This design was run with a modified .lib file in place of the original IHP SG13G2 PDK's. Gate delays, capacitances and power were changed (see the excerpt below), so these are not the results of the original IHP SG13G2. The PDK's .lef, .gds and wire RC files are unchanged.

## config.mk

```make
export PLATFORM = ihp-sg13g2
export DESIGN_NAME = inst_prefetch_buffer
export DESIGN_NICKNAME = d
export VERILOG_FILES = /design/src/rtl/inst_prefetch_buffer.sv
export SDC_FILE = /design/constraint.sdc
export NUM_CORES = 1
export LEC_CHECK = 0
export BUFFER_PORTS_ARGS = -buffer_cell sg13g2_buf_2
export CORE_ASPECT_RATIO = 0.6
export CORE_MARGIN = 20
export CORE_UTILIZATION = 53
export DETAILED_ROUTE_END_ITERATION = 6
export LIB_FILES = /design/modified/sg13g2_stdcell_typ_1p20V_25C.lib
export PLACE_DENSITY = 0.85
export REMOVE_ABC_BUFFERS = 1
export SLEW_MARGIN = 20
export SYNTH_ARGS = -nofsm -noshare
export SYNTH_HDL_FRONTEND = slang
export SYNTH_SLANG_ARGS = --single-unit
```

## constraint.sdc

```tcl
create_clock -name i_clk -period 1.6 [get_ports i_clk]
set_input_delay 0.24 -clock i_clk [delete_from_list [all_inputs] [get_ports i_clk]]
set_output_delay 0.24 -clock i_clk [all_outputs]
set_load 0.02 [all_outputs]
```

## src/rtl/inst_prefetch_buffer.sv

```systemverilog
// Instruction prefetch buffer: sequential fetch into a small PC-tagged FIFO with redirect flush.
// Optional starvation counter enabled by defining PREFETCH_PERF_EN.
module inst_prefetch_buffer #(
    parameter int unsigned           DEPTH    = 32'd4,
    parameter int unsigned           XLEN     = 32'd32,
    parameter logic [XLEN-1:0]       RESET_PC = '0
) (
    input  logic            i_clk,
    input  logic            i_rstn,
    output logic [XLEN-1:0] o_Addr,
    output logic            o_Ren,
    input  logic [XLEN-1:0] i_Instruction,
    output logic            o_Valid,
    output logic [XLEN-1:0] o_Instruction,
    output logic [XLEN-1:0] o_Pc,
    input  logic            i_Ready,
    input  logic            i_Redirect,
    input  logic [XLEN-1:0] i_Target,
    input  logic            i_Halt
`ifdef PREFETCH_PERF_EN
    ,
    output logic [31:0]     o_StarveCnt
`endif
);

    localparam int unsigned PW = $clog2(DEPTH);
    localparam int unsigned CW = PW + 32'd1;

    typedef enum logic [0:0] {
        S_IDLE  = 1'b0,
        S_FETCH = 1'b1
    } state_t;

    state_t            state_q, state_d;
    logic [XLEN-1:0]   fetch_pc_q, fetch_pc_d;
    logic [XLEN-1:0]   req_pc_q, req_pc_d;
    logic              inflight_q, inflight_d;
    logic [PW-1:0]     wr_ptr_q, rd_ptr_q;
    logic [CW-1:0]     count_q;
    logic [XLEN-1:0]   instr_mem_q [DEPTH];
    logic [XLEN-1:0]   pc_mem_q    [DEPTH];

    logic              fetching_s;
    logic              room_s;
    logic              issue_s;
    logic              push_s;
    logic              pop_s;
    logic              valid_s;
    logic              unused_s;

    assign unused_s = ^i_Target[1:0];

    // FSM state register
    always_ff @(posedge i_clk or negedge i_rstn) begin
        if (!i_rstn) begin
            state_q <= S_IDLE;
        end else begin
            state_q <= state_d;
        end
    end

    // FSM next state: leave idle once, then fetch forever
    always_comb begin
        state_d = state_q;
        case (state_q)
            S_IDLE:  state_d = S_FETCH;
            S_FETCH: state_d = S_FETCH;
            default: state_d = S_IDLE;
        endcase
    end

    // FSM outputs and handshake decode; in-flight requests reserve FIFO space
    always_comb begin
        fetching_s = 1'b0;
        case (state_q)
            S_FETCH: fetching_s = 1'b1;
            S_IDLE:  fetching_s = 1'b0;
            default: fetching_s = 1'b0;
        endcase
        room_s  = (count_q + CW'(inflight_q)) < CW'(DEPTH);
        issue_s = fetching_s && !i_Halt && !i_Redirect && room_s;
        valid_s = (count_q != {CW{1'b0}}) && !i_Redirect;
        pop_s   = valid_s && i_Ready;
        push_s  = inflight_q && !i_Redirect;
    end

    assign o_Ren         = issue_s;
    assign o_Addr        = fetch_pc_q;
    assign o_Valid       = valid_s;
    assign o_Instruction = instr_mem_q[rd_ptr_q];
    assign o_Pc          = pc_mem_q[rd_ptr_q];

    // Fetch address and outstanding-request bookkeeping
    always_comb begin
        fetch_pc_d = fetch_pc_q;
        req_pc_d   = req_pc_q;
        inflight_d = issue_s;
        if (i_Redirect) begin
            fetch_pc_d = {i_Target[XLEN-1:2], 2'b00};
        end else if (issue_s) begin
            fetch_pc_d = fetch_pc_q + XLEN'(32'd4);
            req_pc_d   = fetch_pc_q;
        end else begin
            fetch_pc_d = fetch_pc_q;
        end
    end

    // Fetch registers
    always_ff @(posedge i_clk or negedge i_rstn) begin
        if (!i_rstn) begin
            fetch_pc_q <= RESET_PC;
            req_pc_q   <= '0;
            inflight_q <= 1'b0;
        end else begin
            fetch_pc_q <= fetch_pc_d;
            req_pc_q   <= req_pc_d;
            inflight_q <= inflight_d;
        end
    end

    // FIFO pointers and occupancy; redirect flushes everything
    always_ff @(posedge i_clk or negedge i_rstn) begin
        if (!i_rstn) begin
            wr_ptr_q <= '0;
            rd_ptr_q <= '0;
            count_q  <= '0;
        end else if (i_Redirect) begin
            wr_ptr_q <= '0;
            rd_ptr_q <= '0;
            count_q  <= '0;
        end else begin
            if (push_s) begin
                wr_ptr_q <= wr_ptr_q + PW'(1);
            end
            if (pop_s) begin
                rd_ptr_q <= rd_ptr_q + PW'(1);
            end
            case ({push_s, pop_s})
                2'b10:   count_q <= count_q + CW'(1);
                2'b01:   count_q <= count_q - CW'(1);
                default: count_q <= count_q;
            endcase
        end
    end

    // FIFO storage; cleared on reset so the head reads zero when empty
    always_ff @(posedge i_clk or negedge i_rstn) begin
        if (!i_rstn) begin
            for (int i = 0; i < int'(DEPTH); i++) begin
                instr_mem_q[i] <= '0;
                pc_mem_q[i]    <= '0;
            end
        end else if (push_s) begin
            instr_mem_q[wr_ptr_q] <= i_Instruction;
            pc_mem_q[wr_ptr_q]    <= req_pc_q;
        end
    end

`ifdef PREFETCH_PERF_EN
    logic [31:0] starve_q, starve_d;
    logic        starve_s;

    // Starvation: core is ready but nothing is offered while fetching freely
    always_comb begin
        starve_d = starve_q;
        starve_s = fetching_s && i_Ready && !valid_s && !i_Redirect && !i_Halt;
        if (starve_s && (starve_q != 32'hFFFF_FFFF)) begin
            starve_d = starve_q + 32'd1;
        end else begin
            starve_d = starve_q;
        end
    end

    // Starvation counter register
    always_ff @(posedge i_clk or negedge i_rstn) begin
        if (!i_rstn) begin
            starve_q <= 32'd0;
        end else begin
            starve_q <= starve_d;
        end
    end

    assign o_StarveCnt = starve_q;
`endif

endmodule

```

## ihp-sg13g2_excerpts/config.mk

```make
# From ihp-sg13g2/config.mk (excerpt)
# A value set with ?= is a default, which the design's own settings replace.
export DONT_USE_CELLS += \
sg13g2_lgcp_1 \
sg13g2_sighold \
sg13g2_slgcp_1 \
sg13g2_dfrbp_2
export IO_PLACER_V ?= Metal2
export IO_PLACER_H ?= Metal3
export MIN_ROUTING_LAYER    ?= Metal2
export MAX_ROUTING_LAYER    ?= Metal5
```

## ihp-sg13g2_excerpts/tech.lef

```lef
# From ihp-sg13g2/lef/sg13g2_tech.lef (excerpt)
LAYER Metal2
  TYPE ROUTING ;
  DIRECTION VERTICAL ;
  PITCH 0.48 ;
  WIDTH 0.20 ;
END Metal2
LAYER Metal3
  TYPE ROUTING ;
  DIRECTION HORIZONTAL ;
  PITCH 0.42 ;
  WIDTH 0.20 ;
END Metal3
LAYER Metal4
  TYPE ROUTING ;
  DIRECTION VERTICAL ;
  PITCH 0.48 ;
  WIDTH 0.20 ;
END Metal4
LAYER Metal5
  TYPE ROUTING ;
  DIRECTION HORIZONTAL ;
  PITCH 0.42 ;
  WIDTH 0.20 ;
END Metal5
# From ihp-sg13g2/lef/sg13g2_stdcell.lef (excerpt)
SITE CoreSite
  CLASS CORE ;
  SIZE 0.48 BY 3.78 ;
END CoreSite
```

## ihp-sg13g2_excerpts/setRC.tcl

```tcl
# From ihp-sg13g2/setRC.tcl (excerpt)
# Resistance in kohm and capacitance in pF, per um of wire. Final timing uses extracted values instead.
set_layer_rc -layer Metal2 -resistance 2.53519E-03 -capacitance 1.69121E-04
set_layer_rc -layer Metal3 -resistance 1.54329E-03 -capacitance 1.82832E-04
set_layer_rc -layer Metal4 -resistance 6.31424E-04 -capacitance 1.66454E-04
set_layer_rc -layer Metal5 -resistance 6.84051E-04 -capacitance 8.57431E-05
set_wire_rc -signal -resistance 2.07259E-03 -capacitance 1.73072E-04
set_wire_rc -clock -resistance 2.48603E-03 -capacitance 1.44812E-04
```

## ihp-sg13g2_excerpts/modified/cells.lib

```liberty
/* modified .lib (not the original values) */
/* An excerpt, not the whole library; the values are the modified ones that the flow read. It holds,
   for a selection of cell families, the type with the most total area after synthesis of the first
   run. Some cells of the worst setup path after synthesis of the first run are included. Delay
   tables are given for some arcs of that path, cut to the rows and columns near its slews and
   loads. Of an arc's conditions, only those that set its delay on the path are kept. Further tables
   are examples, with their first few index points only. Other cells, attributes and tables are
   omitted. */
/* /design/modified/sg13g2_stdcell_typ_1p20V_25C.lib (modified) */
library (sg13g2_stdcell_typ_1p20V_25C) {
  delay_model : table_lookup;
  capacitive_load_unit (1,pf);
  leakage_power_unit : "1pW";
  time_unit : "1ns";
  voltage_unit : "1V";
  nom_voltage : 1.2;
  power_lut_template (POWER_7x7ds1) {
    variable_1 : input_transition_time;
    variable_2 : total_output_net_capacitance;
  }
  lu_table_template (TIMING_DELAY_7x7ds1) {
    variable_1 : input_net_transition;
    variable_2 : total_output_net_capacitance;
  }
  power_lut_template (passive_POWER_7x1ds1) {
    variable_1 : input_transition_time;
  }
  cell (sg13g2_a221oi_1) {
    area : 14.5152;
    cell_leakage_power : 329.919;
    pin (Y) {
      direction : "output";
      function : "!((A1*A2)+(B1*B2)+C1)";
      timing () {
        related_pin : "A1";
        timing_sense : negative_unate;
        timing_type : combinational;
        cell_rise (TIMING_DELAY_7x7ds1) {
          index_1 ("0.0186, 0.0966, 0.174");
          index_2 ("0.001, 0.0234, 0.039");
          values ( \
            "0.169796, 0.488687, 0.707424", \
            "0.214868, 0.537102, 0.756384", \
            "0.246149, 0.573597, 0.793345" \
          );
        }
      }
    }
    pin (A1) {
      direction : "input";
      capacitance : 0.00204692;
      rise_capacitance : 0.00202946;
      fall_capacitance : 0.00206438;
    }
    pin (A2) {
      direction : "input";
      capacitance : 0.0020717;
      rise_capacitance : 0.00210502;
      fall_capacitance : 0.00203839;
    }
    pin (B1) {
      direction : "input";
      capacitance : 0.00201793;
      rise_capacitance : 0.00201218;
      fall_capacitance : 0.00202367;
    }
    pin (B2) {
      direction : "input";
      capacitance : 0.00208421;
      rise_capacitance : 0.00212882;
      fall_capacitance : 0.0020396;
    }
    pin (C1) {
      direction : "input";
      capacitance : 0.00197057;
      rise_capacitance : 0.00202403;
      fall_capacitance : 0.00191712;
    }
  }
  cell (sg13g2_and3_1) {
    area : 12.7008;
    cell_leakage_power : 328.523;
    pin (X) {
      direction : "output";
      function : "(A*B*C)";
      timing () {
        related_pin : "A";
        timing_sense : positive_unate;
        timing_type : combinational;
        cell_rise (TIMING_DELAY_7x7ds1) {
          index_1 ("0.0186, 0.0966");
          index_2 ("0.001, 0.0234");
          values ( \
            "0.0836074, 0.153922", \
            "0.113181, 0.183971" \
          );
        }
      }
    }
    pin (A) {
      direction : "input";
      capacitance : 0.00230751;
      rise_capacitance : 0.00230103;
      fall_capacitance : 0.00231398;
    }
    pin (B) {
      direction : "input";
      capacitance : 0.00228811;
      rise_capacitance : 0.00232644;
      fall_capacitance : 0.00224978;
    }
    pin (C) {
      direction : "input";
      capacitance : 0.00229546;
      rise_capacitance : 0.00234472;
      fall_capacitance : 0.0022462;
    }
  }
  cell (sg13g2_buf_1) {
    area : 7.2576;
    cell_leakage_power : 164.372;
    pin (X) {
      direction : "output";
      function : "A";
      timing () {
        related_pin : "A";
        timing_sense : positive_unate;
        timing_type : combinational;
        cell_rise (TIMING_DELAY_7x7ds1) {
          index_1 ("0.0186, 0.0966, 0.174");
          index_2 ("0.001, 0.0234, 0.039");
          values ( \
            "0.0745514, 0.172973, 0.238337", \
            "0.124461, 0.223842, 0.289312", \
            "0.155682, 0.256168, 0.321515" \
          );
        }
      }
      internal_power () {
        related_pin : "A";
        rise_power (POWER_7x7ds1) {
          index_1 ("0.0186, 0.0966, 0.174");
          index_2 ("0.001, 0.0234, 0.039");
          values ( \
            "0.0054287, 0.0058182, 0.0058082", \
            "0.0051709, 0.00549015, 0.00556311", \
            "0.00520699, 0.00544119, 0.00544938" \
          );
        }
      }
    }
    pin (A) {
      direction : "input";
      capacitance : 0.00149384;
      rise_capacitance : 0.0015132;
      fall_capacitance : 0.00147447;
    }
  }
  cell (sg13g2_buf_2) {
    area : 9.072;
    pin (X) {
      direction : "output";
      function : "A";
      timing () {
        related_pin : "A";
        timing_sense : positive_unate;
        timing_type : combinational;
        cell_rise (TIMING_DELAY_7x7ds1) {
          index_1 ("0.0186, 0.0966, 0.174, 0.3294");
          index_2 ("0.001, 0.0468, 0.078, 0.1296");
          values ( \
            "0.0841024, 0.189303, 0.254951, 0.362877", \
            "0.140263, 0.247085, 0.31266, 0.420512", \
            "0.1766, 0.285643, 0.35132, 0.459305", \
            "0.229188, 0.344576, 0.409182, 0.516539" \
          );
        }
      }
    }
    pin (A) {
      direction : "input";
      capacitance : 0.00172871;
      rise_capacitance : 0.00175758;
      fall_capacitance : 0.00169984;
    }
  }
  cell (sg13g2_dfrbpq_1) {
    area : 48.9888;
    cell_leakage_power : 832.141;
    pin (Q) {
      direction : "output";
      function : "IQ";
      timing () {
        related_pin : "CLK";
        timing_sense : non_unate;
        timing_type : rising_edge;
        cell_rise (TIMING_DELAY_7x7ds1) {
          index_1 ("0.0186, 0.0966");
          index_2 ("0.001, 0.0234");
          values ( \
            "0.173506, 0.245927", \
            "0.21521, 0.288269" \
          );
        }
      }
    }
    pin (CLK) {
      direction : "input";
      capacitance : 0.00240962;
      rise_capacitance : 0.00258333;
      fall_capacitance : 0.00220696;
      internal_power () {
        rise_power (passive_POWER_7x1ds1) {
          index_1 ("0.0186, 0.0966, 0.174");
          values ( \
            "0.0100526, 0.00970106, 0.00972508" \
          );
        }
      }
    }
    pin (D) {
      direction : "input";
      capacitance : 0.00123507;
      rise_capacitance : 0.00122629;
      fall_capacitance : 0.00124386;
    }
    pin (RESET_B) {
      direction : "input";
      capacitance : 0.00442539;
      rise_capacitance : 0.00443403;
      fall_capacitance : 0.00441819;
    }
    ff (IQ,IQN) {
      clear : "RESET_B'";
      clocked_on : "CLK";
      next_state : "D";
    }
  }
  cell (sg13g2_inv_1) {
    area : 5.4432;
    cell_leakage_power : 91.3546;
    pin (Y) {
      direction : "output";
      function : "!(A)";
      timing () {
        related_pin : "A";
        timing_sense : negative_unate;
        timing_type : combinational;
        cell_rise (TIMING_DELAY_7x7ds1) {
          index_1 ("0.0186, 0.0966");
          index_2 ("0.001, 0.0234");
          values ( \
            "0.0220042, 0.0908397", \
            "0.0426217, 0.136296" \
          );
        }
      }
    }
    pin (A) {
      direction : "input";
      capacitance : 0.00237998;
      rise_capacitance : 0.00242294;
      fall_capacitance : 0.00233704;
    }
  }
  cell (sg13g2_mux2_1) {
    area : 18.144;
    cell_leakage_power : 310.387;
    pin (X) {
      direction : "output";
      function : "(!S*A0)+(S*A1)";
      internal_power () {
        related_pin : "S";
        rise_power (POWER_7x7ds1) {
          index_1 ("0.0186, 0.0966");
          index_2 ("0.001, 0.0234");
          values ( \
            "0.00626297, 0.00652559", \
            "0.00619995, 0.00644924" \
          );
        }
      }
    }
    pin (A0) {
      direction : "input";
      capacitance : 0.00214102;
      rise_capacitance : 0.00217372;
      fall_capacitance : 0.00210832;
    }
    pin (A1) {
      direction : "input";
      capacitance : 0.00222115;
      rise_capacitance : 0.00225371;
      fall_capacitance : 0.00218859;
    }
    pin (S) {
      direction : "input";
      capacitance : 0.00388874;
      rise_capacitance : 0.00392437;
      fall_capacitance : 0.0038531;
    }
  }
  cell (sg13g2_mux4_1) {
    area : 38.1024;
    pin (X) {
      direction : "output";
      function : "(A0*(!S0*!S1))+(A1*(S0*!S1))+(A2*(!S0*S1))+(A3*(S0*S1))";
      timing () {
        related_pin : "S0";
        timing_sense : negative_unate;
        timing_type : combinational;
        when : "(A2 * !A3 * S1)";
        cell_fall (TIMING_DELAY_7x7ds1) {
          index_1 ("0.174, 0.3294, 0.6408");
          index_2 ("0.001, 0.0234");
          values ( \
            "0.42069, 0.551448", \
            "0.480894, 0.611343", \
            "0.570838, 0.701721" \
          );
        }
      }
    }
    pin (A0) {
      direction : "input";
      capacitance : 0.00214245;
      rise_capacitance : 0.00217593;
      fall_capacitance : 0.00210897;
    }
    pin (A1) {
      direction : "input";
      capacitance : 0.002125;
      rise_capacitance : 0.00215642;
      fall_capacitance : 0.00209358;
    }
    pin (A2) {
      direction : "input";
      capacitance : 0.00214141;
      rise_capacitance : 0.00217356;
      fall_capacitance : 0.00210926;
    }
    pin (A3) {
      direction : "input";
      capacitance : 0.00218896;
      rise_capacitance : 0.00222021;
      fall_capacitance : 0.00215771;
    }
    pin (S0) {
      direction : "input";
      capacitance : 0.00635156;
      rise_capacitance : 0.00756961;
      fall_capacitance : 0.00513351;
    }
    pin (S1) {
      direction : "input";
      capacitance : 0.0038639;
      rise_capacitance : 0.00390644;
      fall_capacitance : 0.00382136;
    }
  }
  cell (sg13g2_nand2_1) {
    area : 7.2576;
    cell_leakage_power : 157.616;
    pin (Y) {
      direction : "output";
      function : "!(A*B)";
      timing () {
        related_pin : "A";
        timing_sense : negative_unate;
        timing_type : combinational;
        cell_rise (TIMING_DELAY_7x7ds1) {
          index_1 ("0.0186, 0.0966, 0.174");
          index_2 ("0.001, 0.0234");
          values ( \
            "0.0199918, 0.0764371", \
            "0.0384609, 0.113971", \
            "0.0476778, 0.143711" \
          );
        }
      }
    }
    pin (A) {
      direction : "input";
      capacitance : 0.00256848;
      rise_capacitance : 0.0026056;
      fall_capacitance : 0.00253136;
    }
    pin (B) {
      direction : "input";
      capacitance : 0.00265053;
      rise_capacitance : 0.00275547;
      fall_capacitance : 0.00254558;
    }
  }
  cell (sg13g2_nor4_1) {
    area : 10.8864;
    cell_leakage_power : 197.528;
    pin (Y) {
      direction : "output";
      function : "!(A+B+C+D)";
      timing () {
        related_pin : "A";
        timing_sense : negative_unate;
        timing_type : combinational;
        cell_rise (TIMING_DELAY_7x7ds1) {
          index_1 ("0.0186, 0.0966, 0.174");
          index_2 ("0.001, 0.0234");
          values ( \
            "0.172646, 0.570077", \
            "0.21033, 0.608923", \
            "0.235438, 0.637693" \
          );
        }
      }
    }
    pin (A) {
      direction : "input";
      capacitance : 0.0022998;
      rise_capacitance : 0.00227335;
      fall_capacitance : 0.00232624;
    }
    pin (B) {
      direction : "input";
      capacitance : 0.00231231;
      rise_capacitance : 0.00230528;
      fall_capacitance : 0.00231933;
    }
    pin (C) {
      direction : "input";
      capacitance : 0.00228869;
      rise_capacitance : 0.00229935;
      fall_capacitance : 0.00227803;
    }
    pin (D) {
      direction : "input";
      capacitance : 0.00218109;
      rise_capacitance : 0.00225183;
      fall_capacitance : 0.00211036;
    }
  }
  cell (sg13g2_o21ai_1) {
    area : 9.072;
    cell_leakage_power : 212.755;
    pin (Y) {
      direction : "output";
      function : "!((A1+A2)*B1)";
      timing () {
        related_pin : "A1";
        timing_sense : negative_unate;
        timing_type : combinational;
        cell_rise (TIMING_DELAY_7x7ds1) {
          index_1 ("0.0186, 0.0966, 0.174");
          index_2 ("0.001, 0.0234");
          values ( \
            "0.0795414, 0.266116", \
            "0.113464, 0.304678", \
            "0.135522, 0.33768" \
          );
        }
      }
    }
    pin (A1) {
      direction : "input";
      capacitance : 0.00259609;
      rise_capacitance : 0.00266742;
      fall_capacitance : 0.00252477;
    }
    pin (A2) {
      direction : "input";
      capacitance : 0.00257226;
      rise_capacitance : 0.00271621;
      fall_capacitance : 0.00242832;
    }
    pin (B1) {
      direction : "input";
      capacitance : 0.00247142;
      rise_capacitance : 0.00254071;
      fall_capacitance : 0.00240212;
    }
  }
  cell (sg13g2_or3_2) {
    area : 14.5152;
    cell_leakage_power : 308.397;
    pin (X) {
      direction : "output";
      function : "(A+B+C)";
      timing () {
        related_pin : "A";
        timing_sense : positive_unate;
        timing_type : combinational;
        cell_rise (TIMING_DELAY_7x7ds1) {
          index_1 ("0.0186, 0.0966, 0.174");
          index_2 ("0.001, 0.0468");
          values ( \
            "0.0670218, 0.133313", \
            "0.106421, 0.173348", \
            "0.134648, 0.203401" \
          );
        }
      }
    }
    pin (A) {
      direction : "input";
      capacitance : 0.00240469;
      rise_capacitance : 0.0024124;
      fall_capacitance : 0.00239697;
    }
    pin (B) {
      direction : "input";
      capacitance : 0.00234503;
      rise_capacitance : 0.00237739;
      fall_capacitance : 0.00231268;
    }
    pin (C) {
      direction : "input";
      capacitance : 0.00222894;
      rise_capacitance : 0.00232035;
      fall_capacitance : 0.00213753;
    }
  }
  cell (sg13g2_tiehi) {
    area : 7.2576;
    cell_leakage_power : 141.681;
    pin (L_HI) {
      direction : "output";
      function : "1";
    }
  }
  cell (sg13g2_xnor2_1) {
    area : 14.5152;
    cell_leakage_power : 272.674;
    pin (Y) {
      direction : "output";
      function : "!(A^B)";
      timing () {
        related_pin : "A";
        timing_sense : non_unate;
        timing_type : combinational;
        cell_rise (TIMING_DELAY_7x7ds1) {
          index_1 ("0.0186, 0.0966");
          index_2 ("0.001, 0.0234, 0.039");
          values ( \
            "0.0663632, 0.227426, 0.337143", \
            "0.0999641, 0.266671, 0.376832" \
          );
        }
      }
    }
    pin (A) {
      direction : "input";
      capacitance : 0.00539692;
      rise_capacitance : 0.00542878;
      fall_capacitance : 0.00536506;
    }
    pin (B) {
      direction : "input";
      capacitance : 0.00488478;
      rise_capacitance : 0.00490523;
      fall_capacitance : 0.00486433;
    }
  }
}
```

The following results are with the modified .lib, not the original.
## The excerpt's cells in the synthesized netlist of the first run

Cells by type:

| cell type | number | area (µm²) |
|---|---|---|
| dfrbpq_1 | 317 | 15529.4 |
| mux2_1 | 279 | 5062.2 |
| mux4_1 | 62 | 2362.3 |
| buf_1 | 69 | 500.8 |
| buf_2 | 51 | 462.7 |
| xnor2_1 | 26 | 377.4 |
| nand2_1 | 37 | 268.5 |
| o21ai_1 | 29 | 263.1 |
| nor4_1 | 18 | 196.0 |
| and3_1 | 6 | 76.2 |
| inv_1 | 10 | 54.4 |
| a221oi_1 | 2 | 29.0 |
| or3_2 | 1 | 14.5 |
| tiehi | 1 | 7.3 |
| types not in the excerpt (22) | 89 | 1143.0 |
| total | 997 | 26346.9 |

## Cell delays on the worst setup path before layout of the first run

No wires, ideal clock.

- Path type: register -> output
- Clock arrival at the launching flip-flop: 0.0000 ns

Arcs:

| cell type | timing arc | transitions | input slew (ns) | output load (pF) | arc delay (ns) |
|---|---|---|---|---|---|
| dfrbpq_1 | CLK->Q | rise->rise | 0.0000 | 0.0015 | 0.1652 |
| buf_1 | A->X | rise->rise | 0.0212 | 0.0033 | 0.0862 |
| buf_2 | A->X | rise->rise | 0.0359 | 0.0391 | 0.1843 |
| buf_2 | A->X | rise->rise | 0.1339 | 0.0757 | 0.3264 |
| mux4_1 | S0->X | rise->fall | 0.2444 | 0.0200 | 0.5587 |

- Arrival time: 1.3209 ns
- Data required time: 1.3600 ns
- Slack: 0.0391 ns

The following results are with the modified .lib, not the original.
==> metrics.csv, run 1 <==
stage,metric,value,unit
cts,Max Buffers Root-to-Sink,3,
timing,fmax,543,MHz
global_route,vias in the first global route,9940,
global_route,first-pass GRT wire length,75.5,mm
critical_path,worst reg2reg path depth,8,
power_and_ir_drop,Peak VDD IR,14.0,mV
detailed_routing,Metal3 wire len,23.6,mm
timing,Max-slew headroom,84.3,%
critical_path,Worst Setup Start Kind,flop,
cts,Clock Pin Slew Worst Setup and Hold Paths,0.04,ns
detailed_routing,via count,9163,
critical_path,CP max FO,5,
logic_synthesis,Post-Syn Area per Cell,26.4,sq um
power_and_ir_drop,Power per Cell Area,610,nW/um^2
logic_synthesis,"Primary FF master, synth",dfrbpq_1,
timing,period utilization,115,%
timing,PnR worst setup slack,-0.242,ns
die,well tap count,0,
detailed_routing,WL per Instance,39.2,um
logic_synthesis,post-synthesis sequential area ratio,58.9,%
min_path,hold path depth,3,
detailed_routing,Metal4 Wirelength,755,um
critical_path,most frequent CP cell,buf_8,
detailed_routing,DRC violations left,0,
placed_design,Placed Area,28300,sq um
logic_synthesis,commonest cells in the netlist,"317 x dfrbpq_1, 279 x mux2_1, 69 x buf_1, 62 x mux4_1, 51 x buf_2",
critical_path,Buf/Inv on CP,3,
critical_path,r2r setup slk,-0.13,ns
finish,cell area after layout,33000,sq um
placed_design,Placer Congestion,0.523,
global_route,GR Util All Layers,9.31,%
critical_path,Crit path depth,4,
detailed_routing,Initial DRC Count,515,
global_route,initial antenna violation count,0,
min_path,Hold EP,o_Addr[9]$_DFFE_PN0P_,
timing,max-fanout violation count,0,
logic_synthesis,Synth Warn #,1,
logic_synthesis,synth top area cells,"dfrbpq_1 59%, mux2_1 19%, mux4_1 9.0%",
die,FP Rows,44,
critical_path,reg2reg end,o_Addr[11]$_DFFE_PN0P_,
placed_design,Port Buffers,160,
die,Core Area,47800,sq um
timing,Period minus WS final,1.84,ns
cts,worst-skew pair later-pin latency,0.39,ns
power_and_ir_drop,Power Total,0.0201,W
logic_synthesis,Synth top area share,58.9,%
die,overall die height,213,um
critical_path,"slowest stage delay, CP",0.44,ns
logic_synthesis,"Cell Area, Synth",26300,sq um
min_path,HP Start,i_Target[9],
min_path,Tightest Hold Check Type,in2reg,
critical_path,kind of critical path,reg2out,
detailed_routing,1st-pass router iterations,5,
detailed_routing,Metal2 wire length,28.1,mm
die,die area,69700,sq um
placed_design,Detailed Place HPWL,37.5,mm
global_route,largest net degree at the start of global routing,9,
critical_path,WP data required,1.36,ns
global_route,gr ovfl total,0,
logic_synthesis,cell count after synthesis,997,
die,starting density of the core,55.1,%
timing,Max Slew Vio Count,0,
timing,Tightest Pin Transition,0.395,ns
logic_synthesis,synthesis-stage register bit count,317,
finish,Nets,1408,
power_and_ir_drop,Leakage,2660,nW
finish,ant diodes,0,
die,I/O Pins,167,
timing,Setup Viol. Count Final,81,
critical_path,Reg-to-Reg Start,inflight_q$_DFF_PN0_,
timing,clock skew,0.00699,ns
critical_path,crit-path cells,"buf_1, buf_8, mux4_1, buf_8",
cts,hold_buf cts,0,
cts,TritonCTS clock tree,done,
cts,H-tree lvl count,3,
cts,Root Driver,buf_16,
detailed_routing,vias per inst,6.85,
detailed_routing,Routed Antenna Nets,0,
critical_path,Crit path max-delay family,buffers and inverters,
cts,CTS Sinks,317,
logic_synthesis,most frequent cell after synthesis,dfrbpq_1,
logic_synthesis,count of cell types in the netlist,36,
die,Die X,328,um
flow_run,maxcap violations,0,
detailed_routing,final wirelength,52.4,mm
run_status,failing checks,negative setup slack,
logic_synthesis,largest area contributor in the netlist,dfrbpq_1,
cts,Num CTS Buffers,49,
critical_path,WP data arrival,1.60,ns
critical_path,"Slowest-stage cell, CP",mux4_1,
critical_path,Worst setup EP type,primary output,
finish,fraction of layout cells with a size suffix above 1,27.2,%
run_status,status,finished with violations,
timing,final hold violation count,0,
finish,layout overhead on the synthesized area,25.2,%
timing,RSZ-0062 raised after global routing,true,
layer usage:
layer / GRT usage [%] / up-vias / part of all wire (%)
Metal1: - / 4564 / -
Metal4: 0 / 0 / 1.4
Metal3: 15.7 / 161 / 45
Metal5: 0 / - / 0
Metal2: 22.2 / 4438 / 54
final cells by class:
cell class / count / area (sq um)
clock buffer: 49 / 2220
clock inverter: 1 / 10.9
inverter: 10 / 54.4
tie: 5 / 36.3
multi-input combinational: 537 / 9680
fill: 1794 / 14800
sequential: 317 / 15500
timing repair buffer: 419 / 5450
registers in the layout, indices dropped and copies added, names as in the netlist:
signal and cells:
req_pc_q 30, rd_ptr_q 2, instr_mem_q 128, state_q 1
wr_ptr_q 2, inflight_q 1, pc_mem_q 120, count_q 3
o_Addr 30
per-stage QoR:
stage	hold WS, ns	util [%]	worst slack [ns]	setup TNS [ns]	instances
floorplan	0.306	-	-3.05	-691.62	869
global placement	0.396	59.2	-0.174	-15.80	1258
detailed placement	0.398	59.2	-0.183	-24.39	1258
CTS	0.0135	65.8	-0.263	-13.32	1317
global route	0.00835	69.0	-0.341	-23.46	1338
finish	0.0518	69.0	-0.242	-11.83	1338
cells in the final DEF (no fill, tap or decap), drive strengths merged, types with 5 or more instances in the layout:
master  count
nand2      38
nand4      10
inv        11
buf       468
o21ai      29
nand3      12
and3        6
nor4       19
and2        5
mux4       62
nor3        9
mux2      280
xor2        8
nor2       12
xnor2      26
dfrbpq    317
kinds of logic after synthesis:
logic type	after synthesis	synth area share (%)
multiplexers	342	28.3
flip-flops	317	58.9
other	2	0.0551
XOR/XNOR	34	1.87
buffers and inverters	141	5.11
AND/OR/NAND/NOR	127	4.55
AO/OA/AOI/OAI	34	1.22
worst min-delay path: stages:
cell and delay, ns:
buf_2 0.08, nand2_1 0.03, o21ai_1 0.04
timing repair:
item                       4_1_cts  5_1_grt
pin swaps                        3       23
gates resized for setup        102      138
setup endpoints to repair      138      260
setup buffers                    9       22
worst max-delay path by stage:
stage,start,end,slack (ns)
CTS,rd_ptr_q[0]$_DFFE_PN0P_,o_Pc[19],-0.26
global route,rd_ptr_q[0]$_DFFE_PN0P_,o_Pc[19],-0.34
floorplan,inflight_q$_DFF_PN0_,instr_mem_q[100]$_DFFE_PN0P_,-3.05
detailed placement,rd_ptr_q[0]$_DFFE_PN0P_,o_Instruction[13],-0.18
global placement,rd_ptr_q[0]$_DFFE_PN0P_,o_Instruction[13],-0.17
finish,rd_ptr_q[0]$_DFFE_PN0P_,o_Pc[4],-0.24
report_power, final:
part           internal (W)  switching, W
Clock               0.00422       0.00194
Sequential           0.0109      0.000427
Combinational       0.00146       0.00114
Note: power is estimated with default switching activity, not from simulation.
==> inputs of run 2 (changes only) <==
--- a/config.mk
+++ b/config.mk
@@ -14,3 +14,2 @@
 export PLACE_DENSITY = 0.85
-export REMOVE_ABC_BUFFERS = 1
 export SLEW_MARGIN = 20
==> constraint.sdc (replaced) <==
create_clock -name i_clk -period 1.6 [get_ports i_clk]
set_input_delay 0.08 -clock i_clk [delete_from_list [all_inputs] [get_ports i_clk]]
set_output_delay 0.08 -clock i_clk [all_outputs]
set_load 0.02 [all_outputs]
The following results are with the modified .lib, not the original.
==> metrics.csv, run 2 (synthesized netlist as in run 1, its figures left out) <==
stage,metric,value,unit
global_route,GR Util All Layers,9.18,%
timing,fmax,608,MHz
min_path,Tightest Hold Check Type,in2reg,
finish,fraction of layout cells with a size suffix above 1,25.2,%
global_route,largest net degree at the start of global routing,9,
detailed_routing,DRC violations left,0,
placed_design,Placed Area,28200,sq um
detailed_routing,via count,9058,
critical_path,WP data arrival,1.57,ns
power_and_ir_drop,Peak VDD IR,7.80,mV
critical_path,Worst Setup Start Kind,flop,
placed_design,Detailed Place HPWL,36.3,mm
timing,Max Slew Vio Count,0,
global_route,vias in the first global route,10100,
global_route,gr ovfl total,0,
run_status,status,finished with violations,
timing,clock skew,0.00863,ns
power_and_ir_drop,Power per Cell Area,612,nW/um^2
timing,Period minus WS final,1.65,ns
finish,layout overhead on the synthesized area,24.0,%
placed_design,Placer Congestion,0.521,
global_route,initial antenna violation count,0,
finish,ant diodes,0,
timing,period utilization,103,%
detailed_routing,1st-pass router iterations,4,
cts,H-tree lvl count,3,
finish,number of fill cells in the layout,1864,
finish,Top Registers,"instr_mem_q x128, pc_mem_q x120",
cts,CTS Sinks,317,
cts,Max Buffers Root-to-Sink,3,
die,I/O Pins,167,
timing,RSZ-0062 raised after global routing,true,
die,Die X,328,um
finish,"commonest non-fill, non-tap cell in the layout",dfrbpq_1,
cts,worst-skew pair later-pin latency,0.39,ns
die,FP Rows,44,
finish,cell area after layout,32700,sq um
flow_run,maxcap violations,0,
cts,Root Driver,buf_16,
timing,max-fanout violation count,0,
cts,Clock Pin Slew Worst Setup and Hold Paths,0.04,ns
finish,total area of sequential cells,15500,sq um
placed_design,placed cells,1240,
global_route,first-pass GRT wire length,75.6,mm
finish,area of the multi-input gates,9630,sq um
finish,max reg flops,128,
run_status,failing checks,negative setup slack,
die,die area,69700,sq um
finish,Nets,1422,
critical_path,kind of critical path,reg2out,
power_and_ir_drop,Leakage,2670,nW
die,starting density of the core,55.1,%
die,well tap count,0,
critical_path,WP data required,1.52,ns
timing,Max-slew headroom,85.6,%
detailed_routing,Initial DRC Count,355,
critical_path,Worst setup EP type,primary output,
timing,Tightest Pin Transition,0.361,ns
finish,Top reg by flops,instr_mem_q,
cts,Num CTS Buffers,49,
detailed_routing,vias per inst,6.70,
timing,final hold violation count,0,
detailed_routing,final wirelength,50.4,mm
cts,TritonCTS clock tree,done,
detailed_routing,Routed Antenna Nets,0,
placed_design,Port Buffers,160,
critical_path,CP max FO,8,
finish,most frequent cells in the layout,"314 x dfrbpq_1, 279 x mux2_1, 194 x buf_2",
timing,PnR worst setup slack,-0.0453,ns
detailed_routing,WL per Instance,37.2,um
die,Core Area,47800,sq um
finish,Final Non-Filler Cells,1352,
timing,Setup Viol. Count Final,19,
die,overall die height,213,um
==> run 2: final timing paths <==
path,cells after the start,slack (ns),startpoint,end
min in group asynchronous,2,0.25,i_rstn,instr_mem_q[50]$_DFFE_PN0P_
min reg2reg,1,0.41,pc_mem_q[54]$_DFFE_PN0P_,pc_mem_q[54]$_DFFE_PN0P_
max in group asynchronous,5,0.48,i_rstn,o_Addr[8]$_DFFE_PN0P_
max reg2reg,8,-0.04,state_q$_DFF_PN0_,o_Addr[24]$_DFFE_PN0P_
max,4,-0.05,rd_ptr_q[0]$_DFFE_PN0P_,o_Pc[16]
min,2,0.04,i_Instruction[7],instr_mem_q[103]$_DFFE_PN0P_
==> run 2: critical path, cell delays in order (launching register included) <==
cell and delay [ns]:
dfrbpq_2 0.25, buf_8 0.18, buf_16 0.15, mux4_1 0.43
buf_8 0.18
==> run 2: layout make-up <==
cell class / count / share of cell area (%)
timing repair buffer: 433 / 15.9
inverter: 10 / 0.167
sequential: 317 / 47.5
clock buffer: 49 / 6.80
multi-input combinational: 537 / 29.5
clock inverter: 1 / 0.0333
tie: 5 / 0.111
==> run 2: routing by layer <==
metal | global-route usage (%) | routed length (um) | up-vias | part of all wire [%]
Metal1 | - | - | 4587 | -
Metal2 | 21.5 | 25800 | 4277 | 51
Metal3 | 15.7 | 23200 | 187 | 46
Metal4 | 0.149 | 1320 | 7 | 2.6
Metal5 | 0 | 36 | - | 0.071
==> run 2: report_power, final <==
part / switching, W / internal, W
logic: 0.00111 / 0.00140
clock network: 0.00192 / 0.00422
registers: 0.000430 / 0.0109
==> run 2: what timing repair did <==
item	4_1_cts	5_1_grt
setup endpoints to repair	264	227
endpoints found under the hold margin	74	0
hold buffers	49	0
resized for setup	101	59
cloned	0	0
setup buffers	6	8
pin swaps	4	11
==> run 2: metrics by stage <==
step | total power (W) | worst slack (ns) | util [%] | hold WS [ns] | setup TNS (ns)
after CTS | 0.0199 | -0.0878 | 67.0 | 0.0000224 | -1.60
after detailed placement | 0.0136 | -0.227 | 58.9 | 0.281 | -16.80
after global routing | 0.0206 | -0.175 | 68.3 | 0.0114 | -4.39
final | 0.0200 | -0.0453 | 68.3 | 0.0376 | -0.342
after global placement | 0.0135 | -0.179 | 58.9 | 0.282 | -9.99
after floorplan | 0.0126 | 0.0661 | - | 0.183 | 0
==> inputs of run 3 (changes only) <==
CORE_UTILIZATION = 35   (was 53)
PLACE_DENSITY = 0.61   (was 0.85)
The following results are with the modified .lib, not the original.
==> metrics.csv, run 3 (synthesized netlist as in run 1, its figures left out) <==
stage,metric,value,unit
cts,worst-skew pair later-pin latency,0.40,ns
cts,TritonCTS clock tree,done,
detailed_routing,vias per inst,6.44,
min_path,hold path depth,3,
flow_run,maxcap violations,0,
critical_path,Reg-to-Reg Start,inflight_q$_DFF_PN0_,
global_route,gr ovfl total,0,
global_route,first-pass GRT wire length,78.8,mm
finish,Top Registers,"instr_mem_q x128, pc_mem_q x120",
placed_design,Placer Congestion,0.482,
timing,RSZ-0062 raised after global routing,true,
critical_path,Worst setup EP type,primary output,
run_status,failing checks,negative setup slack,
run_status,status,finished with violations,
finish,Final Non-Filler Cells,1399,
die,Die X,394,um
finish,Top reg by flops,instr_mem_q,
detailed_routing,WL per Instance,37.5,um
timing,Final TNS setup,-1.95,ns
finish,fraction of layout cells with a size suffix above 1,26.6,%
placed_design,Detailed Place HPWL,39.6,mm
global_route,largest net degree at the start of global routing,9,
die,die area,99500,sq um
timing,final hold violation count,0,
cts,Max Buffers Root-to-Sink,3,
critical_path,r2r setup slk,-0.04,ns
timing,Max Slew Vio Count,0,
timing,Tightest Pin Transition,0.337,ns
min_path,Hold EP,rd_ptr_q[1]$_DFFE_PN0P_,
die,Core Area,73500,sq um
die,overall die height,253,um
die,I/O Pins,167,
finish,most frequent cells in the layout,"314 x dfrbpq_1, 279 x mux2_1, 176 x buf_2",
finish,Nets,1469,
cts,H-tree lvl count,3,
critical_path,reg2reg end,o_Addr[31]$_DFFE_PN0P_,
critical_path,CP max FO,4,
critical_path,worst reg2reg path depth,8,
critical_path,WP data arrival,1.65,ns
cts,Root Driver,buf_16,
critical_path,kind of critical path,reg2out,
global_route,initial antenna violation count,0,
detailed_routing,DRC violations left,0,
min_path,HP Start,i_Redirect,
critical_path,most frequent CP cell,buf_8,
global_route,vias in the first global route,10300,
placed_design,placed cells,1255,
die,FP Rows,55,
placed_design,"worst slack, placed",-0.358,ns
power_and_ir_drop,Power per Cell Area,595,nW/um^2
critical_path,"slowest stage delay, CP",0.47,ns
finish,max reg flops,128,
timing,Max-slew headroom,86.6,%
critical_path,crit-path cells,"buf_1, buf_8, mux4_1, buf_8",
cts,Clock Pin Slew Worst Setup and Hold Paths,0.04,ns
finish,number of fill cells in the layout,3933,
power_and_ir_drop,Peak VDD IR,11.9,mV
timing,fmax,579,MHz
timing,Setup Viol. Count Final,52,
cts,CTS Sinks,317,
critical_path,Worst Setup Start Kind,flop,
timing,period utilization,108,%
timing,Period minus WS final,1.73,ns
power_and_ir_drop,Leakage,6360,nW
detailed_routing,1st-pass router iterations,4,
finish,layout overhead on the synthesized area,29.3,%
timing,PnR worst setup slack,-0.126,ns
global_route,GR Util All Layers,6.80,%
detailed_routing,Initial DRC Count,337,
finish,ant diodes,0,
timing,clock skew,0.0135,ns
min_path,Tightest Hold Check Type,in2reg,
die,well tap count,0,
timing,max-fanout violation count,0,
finish,"commonest non-fill, non-tap cell in the layout",dfrbpq_1,
detailed_routing,final wirelength,52.4,mm
placed_design,Port Buffers,160,
cts,Num CTS Buffers,49,
critical_path,"Slowest-stage cell, CP",mux4_1,
detailed_routing,via count,9003,
die,starting density of the core,35.8,%
detailed_routing,Routed Antenna Nets,0,
critical_path,WP data required,1.52,ns
[run 3: cell count changes in the layout (fill, tap and decap cells not counted), moves of 6 or more]
| cell | before | now |
|---|---|---|
| buf_16 | 60 | 71 |
| buf_8 | 45 | 73 |
| buf_4 | 14 | 20 |
| buf_1 | 120 | 127 |
| dlygate4sd3_1 | 49 | 62 |
| buf_2 | 194 | 176 |
[run 3: worst max-delay path by stage]
stage / depth (start not counted) / endpoint / slack, ns / start
after floorplan: 8 / req_pc_q[29]$_DFFE_PN0P_ / 0.07 / inflight_q$_DFF_PN0_
after global placement: 6 / instr_mem_q[119]$_DFFE_PN0P_ / -0.32 / i_Redirect
after detailed placement: 6 / instr_mem_q[119]$_DFFE_PN0P_ / -0.36 / i_Redirect
after CTS: 5 / o_Pc[15] / -0.19 / rd_ptr_q[0]$_DFFE_PN0P_
after global routing: 5 / o_Pc[5] / -0.26 / rd_ptr_q[0]$_DFFE_PN0P_
final: 4 / o_Pc[27] / -0.13 / rd_ptr_q[0]$_DFFE_PN0P_
[run 3: layer usage]
layer / vias up / wire, um / global-route usage, %
Metal5: - / 0 / 0
Metal1: 4694 / - / -
Metal3: 63 / 25800 / 12.7
Metal4: 0 / 262 / 0
Metal2: 4246 / 26400 / 14.7
[run 3: power breakdown]
group          internal, W  switching [W]
Clock              0.00422        0.00198
Sequential          0.0109       0.000423
Combinational      0.00160        0.00113
Total               0.0167        0.00353
[run 3: area by class of cell]
| cell class | instances | area, sq um | area share [%] |
|---|---|---|---|
| timing repair buffer | 480 | 6540 | 19.2 |
| inverter | 10 | 54.4 | 0.160 |
| clock inverter | 1 | 10.9 | 0.0320 |
| sequential | 317 | 15500 | 45.6 |
| multi-input combinational | 537 | 9670 | 28.4 |
| tie | 5 | 36.3 | 0.107 |
| clock buffer | 49 | 2220 | 6.52 |
[run 3: what timing repair did]
item,CTS,global route
gates resized for setup,142,107
gates cloned,0,0
endpoints found under the setup margin,274,275
setup buffers,19,17
hold buffers,62,0
hold endpoints to repair,149,0
pin swaps,8,25
[run 3: critical path, delay by kind of cell, from the launching register on]
| kind | cells | cell delay, ns |
|---|---|---|
| buffers and inverters | 3 | 0.50 |
| multiplexers | 1 | 0.47 |
| flip-flops | 1 | 0.28 |
[run 3: metrics by stage]
stage | hold slack (ns) | total power (W) | cell area [sq um] | util (%)
2_1_floorplan | 0.183 | 0.0126 | 26400 | -
3_3_place_gp | 0.281 | 0.0136 | 28300 | 38.5
3_5_place_dp | 0.287 | 0.0136 | 28300 | 38.5
4_1_cts | 0.00297 | 0.0203 | 33100 | 45.0
5_1_grt | 0.00694 | 0.0210 | 34100 | 46.3
6_report | 0.0452 | 0.0203 | 34100 | 46.3
